### src/rtl/freq_meter_pkg.sv
// Shared types and defaults for the frequency / duty meter.
package freq_meter_pkg;

  typedef enum logic [1:0] {
    IDLE,
    ARM,
    MEASURE,
    HOLD
  } state_t;

  localparam int CNT_W_DEF   = 32;
  localparam int TIMEOUT_DEF = 1048576;

endpackage

### src/rtl/freq_meter_edge_sync.sv
// Two-flop synchronizer plus registered edge detector for sig_in.
// Rise/fall pulses are one cycle wide, three clocks after the input edge.
module edge_sync (
  input  logic clk,
  input  logic rst,
  input  logic sig_in,
  output logic rise,
  output logic fall
);

  logic s1, s2, s3;

  always_ff @(posedge clk) begin
    if (rst) begin
      s1   <= 1'b0;
      s2   <= 1'b0;
      s3   <= 1'b0;
      rise <= 1'b0;
      fall <= 1'b0;
    end else begin
      s1   <= sig_in;
      s2   <= s1;
      s3   <= s2;
      rise <= s2 & ~s3;
      fall <= ~s2 & s3;
    end
  end

endmodule

### src/rtl/freq_meter.sv
// Measures period and high time of sig_in in clk cycles.
// Define FREQ_METER_TIMEOUT_EN to add the idle-timeout and timeout port.
module freq_meter
  import freq_meter_pkg::*;
#(
  parameter int CNT_W   = CNT_W_DEF,
  parameter int TIMEOUT = TIMEOUT_DEF
) (
  input  logic             clk,
  input  logic             rst,
  input  logic             sig_in,
  input  logic             meas_en,
  input  logic             result_ready,
  output logic             result_valid,
  output logic [CNT_W-1:0] period,
  output logic [CNT_W-1:0] high_time,
  output logic             overflow
`ifdef FREQ_METER_TIMEOUT_EN
  ,
  output logic             timeout
`endif
);

  localparam logic [CNT_W-1:0] ONE = CNT_W'(1);
  localparam logic [CNT_W-1:0] MAX = '1;

  state_t           state;
  logic             rise, fall;
  logic [CNT_W-1:0] per_cnt, hi_cnt;
  logic             hi_done, ovf;

  edge_sync u_sync (
    .clk    (clk),
    .rst    (rst),
    .sig_in (sig_in),
    .rise   (rise),
    .fall   (fall)
  );

  assign result_valid = (state == HOLD);

`ifdef FREQ_METER_TIMEOUT_EN
  localparam int IW = $clog2(TIMEOUT + 1);

  logic [IW-1:0] idle;
  logic          counting, to_hit;

  assign counting = (state == ARM || state == MEASURE) && meas_en;
  assign to_hit   = counting && !rise && !fall &&
                    (idle == IW'(TIMEOUT - 1));

  // Any edge proves the input is alive.
  always_ff @(posedge clk) begin
    if (rst)
      idle <= '0;
    else if (!counting || rise || fall)
      idle <= '0;
    else
      idle <= idle + IW'(1);
  end
`endif

  always_ff @(posedge clk) begin
    if (rst) begin
      state     <= IDLE;
      per_cnt   <= '0;
      hi_cnt    <= '0;
      hi_done   <= 1'b0;
      ovf       <= 1'b0;
      period    <= '0;
      high_time <= '0;
      overflow  <= 1'b0;
`ifdef FREQ_METER_TIMEOUT_EN
      timeout   <= 1'b0;
`endif
    end else begin
      unique case (state)
        IDLE: if (meas_en) state <= ARM;
        ARM: begin
          if (!meas_en) begin
            state <= IDLE;
          end else if (rise) begin
            per_cnt <= ONE;
            hi_cnt  <= ONE;
            hi_done <= 1'b0;
            ovf     <= 1'b0;
            state   <= MEASURE;
          end
        end
        MEASURE: begin
          if (!meas_en) begin
            state <= IDLE;
          end else if (rise) begin
            period    <= per_cnt;
            high_time <= hi_cnt;
            overflow  <= ovf;
            state     <= HOLD;
          end else begin
            if (per_cnt == MAX) ovf <= 1'b1;
            else per_cnt <= per_cnt + ONE;
            // High count stops at the first falling edge.
            if (fall) begin
              hi_done <= 1'b1;
            end else if (!hi_done) begin
              if (hi_cnt == MAX) ovf <= 1'b1;
              else hi_cnt <= hi_cnt + ONE;
            end
          end
        end
        HOLD: begin
          if (result_ready) begin
            state <= meas_en ? ARM : IDLE;
`ifdef FREQ_METER_TIMEOUT_EN
            timeout <= 1'b0;
`endif
          end
        end
        default: state <= IDLE;
      endcase
`ifdef FREQ_METER_TIMEOUT_EN
      if (to_hit) begin
        state     <= HOLD;
        period    <= '0;
        high_time <= '0;
        overflow  <= 1'b0;
        timeout   <= 1'b1;
      end
`endif
    end
  end

endmodule

### config.mk
export PLATFORM = asap7
export DESIGN_NAME = freq_meter
export DESIGN_NICKNAME = d
export VERILOG_FILES = /design/src/rtl/freq_meter_pkg.sv /design/src/rtl/freq_meter_edge_sync.sv /design/src/rtl/freq_meter.sv
export SDC_FILE = /design/constraint.sdc
export NUM_CORES = 1
export LEC_CHECK = 0
export ABC_AREA = 0
export BUFFER_PORTS_ARGS = -buffer_cell BUFx2_ASAP7_75t_R
export CAP_MARGIN = 20
export CORE_MARGIN = 1
export CORE_UTILIZATION = 35
export CORNER = BC
export CTS_CLUSTER_SIZE = 25
export DETAILED_ROUTE_END_ITERATION = 12
export GPL_TIMING_DRIVEN = 1
export HOLD_SLACK_MARGIN = 3.0
export SLEW_MARGIN = 20
export SYNTH_ARGS = -nofsm -noshare
export SYNTH_HDL_FRONTEND = slang
export SYNTH_HIERARCHICAL = 1
export SYNTH_MINIMUM_KEEP_SIZE = 0
export SYNTH_SLANG_ARGS = --single-unit
### constraint.sdc
# times in ps, capacitances in fF
create_clock -name clk -period 310 [get_ports clk]
set_clock_uncertainty 15 [all_clocks]
set_input_delay 62 -clock clk [delete_from_list [all_inputs] [get_ports clk]]
set_output_delay 62 -clock clk [all_outputs]
set_load 1 [all_outputs]
==> impl_metrics.env <==
export IMPL_synth_comb_area_leader="simple AND/OR/NAND/NOR gates"
export IMPL_synthAdderAreaFrac_pct=0
export IMPL_critical_path_arrival_ps=309
export IMPL_worst_slack_ps=35.1
export IMPL_grt_overflow=0
export IMPL_period_share_pct=88.7
export IMPL_yosys_area_top_type="DFFHQNx1"
export IMPL_synthCells=696
export IMPL_ant_nets=0
export IMPL_power_density_mw_per_mm2=13800
export IMPL_via_per_inst=6.89
export IMPL_ys_ff_latch=138
export IMPL_die_h_um=18.1
export IMPL_portBuffers=70
export IMPL_core_area_um2=256
export IMPL_ys_seq_area_share_pct=44.1
export IMPL_diodes=0
export IMPL_max_slew_margin_pct=73.9
export IMPL_routed_wl_um=1680
export IMPL_clk_pin_slew_ps=11
export IMPL_cts_buffers=17
export IMPL_cp_end_kind="flop"
export IMPL_syn2layout_area_growth_pct=14.6
export IMPL_place_ws_ps=35.4
export IMPL_ios=71
export IMPL_final_hold_violation_count=0
export IMPL_cts_sink_count=138
export IMPL_synth_area_leaders="DFFHQNx1 (44%), OA211x2 (10%), NAND2x1 (7.2%), INVx1 (4.6%), OAI21x1 (4.0%)"
export IMPL_cts_tree="built"
export IMPL_synth_top_area_share_pct=44.1
export IMPL_synth_compound_area_share_pct=21.7
export IMPL_syn_area_per_cell_um2=0.131
export IMPL_drc=0
export IMPL_die_area_um2=329
export IMPL_finalCriticalPeriod_ps=275
export IMPL_grt_pass1_wl_um=2730
export IMPL_synth_nets=701
export IMPL_yosysWarningCount=33
export IMPL_peakVddDrop_v=0.00751
export IMPL_cts_max_level=4
export IMPL_first_iter_violations=142
export IMPL_yosysUniqueCellTypes=38
export IMPL_syn_area_um2=91.2
export IMPL_slew_viol_final=0
export IMPL_place_hpwl_um=1160
export IMPL_crit_type="flop to flop"
export IMPL_ctsResizeCount=0
export IMPL_dieWidth_um=18.1
export IMPL_initial_core_util_pct=35.6
export IMPL_p_leak_nw=72.8
export IMPL_slowest_stage="DFFHQNx1"
export IMPL_synth_simple_area_share_pct=24.6
export IMPL_postCtsSetupRepairBufs=0
export IMPL_status="finished clean"
export IMPL_setup_viol=0
export IMPL_start_kind="flop"
export IMPL_path_delay_family="simple AND/OR/NAND/NOR gates"
export IMPL_required_ps=344
export IMPL_synth_xor_area_share_pct=1.23
export IMPL_dr_pass1_iters=4
export IMPL_num_rows=59
export IMPL_max_stage_delay_ps=47
export IMPL_clk_path_buf_depth=2
export IMPL_tightest_slew_ps=83.6
export IMPL_max_cap_violations=0
export IMPL_final_nets=771
export IMPL_dr_total_vias=6164
export IMPL_rsz0062_at_grt="false"
export IMPL_critPathMaxFanout=8
export IMPL_hold_class="input port to flop"
export IMPL_grt_pass1_vias=5676
export IMPL_globalplace_congestion=0.531
export IMPL_crit_chain="OR4x2, OR4x2, OR2x4, OR5x1, OR5x1, AOI21x1"
export IMPL_worstSkewPairLatency_ps=62
export IMPL_post_drt_wl_per_cell_um=1.88
export IMPL_drive_above_1_share_pct=35.4
export IMPL_cp_buffers_inverters=0
export IMPL_grtUsageTotal_pct=6.38
export IMPL_root_buffer="BUFx4"
export IMPL_fmax_mhz=3640
export IMPL_grt_max_degree=47
export IMPL_final_setup_tns_ps=0
==> registers in the layout, indices dropped and copies added, names as in the netlist <==
name,count
period,32
u_sync/fall,1
overflow,1
u_sync/rise,1
hi_done,1
state,2
ovf,1
u_sync/s3,1
hi_cnt,32
u_sync/s1,1
high_time,32
per_cnt,32
u_sync/s2,1
==> cells by family after synthesis <==
group | after synthesis
AO/OA/AOI/OAI | 173
buffers and inverters | 141
XOR/XNOR | 7
flip-flops | 138
AND/OR/NAND/NOR | 237
==> placed cells by master, fill, tap and decap left out, types with 6 or more instances in the layout <==
cell and count:
AOI21x1 10, OAI21x1 31, OR3x1 23, AO32x1 7, NOR2x1 24, BUFx2 73, INVx1 96, OR5x1 8
NAND2x1 75, OA21x2 10, OR4x2 6, AO21x1 24, BUFx3 19, BUFx10 16, OR2x2 17, AOI211x1 7
OR4x1 25, AND3x1 24, AND2x2 12, OA211x2 82, DFFHQNx1 138
==> through the flow <==
| stage | hold slack [ps] | utilization (%) | cell area, µm² | std cells | power [W] |
|---|---|---|---|---|---|
| 2_1_floorplan | 17.4 | - | 91.2 | 696 | 0.000713 |
| 3_3_place_gp | 18.4 | 38.6 | 98.9 | 864 | 0.000717 |
| 3_5_place_dp | 18.3 | 38.6 | 98.9 | 864 | 0.000717 |
| 4_1_cts | 8.55 | 40.8 | 105 | 895 | 0.00145 |
| 5_1_grt | 8.04 | 40.8 | 105 | 895 | 0.00148 |
| 6_report | 9.63 | 40.8 | 105 | 895 | 0.00145 |
==> worst paths after layout <==
path | from | endpoint | slack, ps | depth (start not counted)
worst max-delay path | per_cnt[12]$_SDFFE_PP0P_ | per_cnt[31]$_SDFFE_PP0P_ | 35 | 6
worst min-delay path | rst | hi_cnt[2]$_SDFFE_PP0P_ | 10 | 2
worst max register to register | per_cnt[12]$_SDFFE_PP0P_ | per_cnt[31]$_SDFFE_PP0P_ | 35 | 6
worst min register to register | u_sync/s1$_SDFF_PP0_ | u_sync/s2$_SDFF_PP0_ | 16 | 1
==> cell type report <==
cell class	instances	area, µm²
Clock buffer	27	5.35
Clock inverter	3	0.219
Fill cell	1287	152
Inverter	97	4.26
Multi-Input combinational cell	417	43.5
Sequential cell	138	40.2
Tap cell	118	3.44
Timing Repair Buffer	95	7.57
==> cells in the mapped netlist (all sizes together) <==
cell type and count:
DFFHQN 138, INV 97, OA211 82, NAND2 75
BUF 44, OAI21 31, OR4 31, OR3 29
AND3 26, NOR2 25, AO21 24, OR2 20
AND2 13, AOI21 10, OA21 10, OR5 8
AO32 7, AOI211 7, XNOR2 5, AND4 4
AND5 3, NOR3 2, XOR2 2, AO221 1
NAND3 1, OA22 1
==> power breakdown <==
group	internal, W	switching [W]
sequential	0.000674	0.00000105
combinational	0.00000559	0.0000157
clock	0.000483	0.000267
==> timing repair <==
item                                   in CTS  in global routing
setup endpoints to repair                   0                  0
hold buffers                                1                  0
endpoints found under the hold margin       1                  0
==> routing by layer <==
metal	global-route usage, %	vias up	routed length [µm]
M2	14.5	3353	722
M1	-	2535	-
M3	12.8	225	823
M6	0	0	0
M4	2.39	51	103
M7	0	-	0
M5	1.41	0	34
Power figures use the tool's default switching activity.
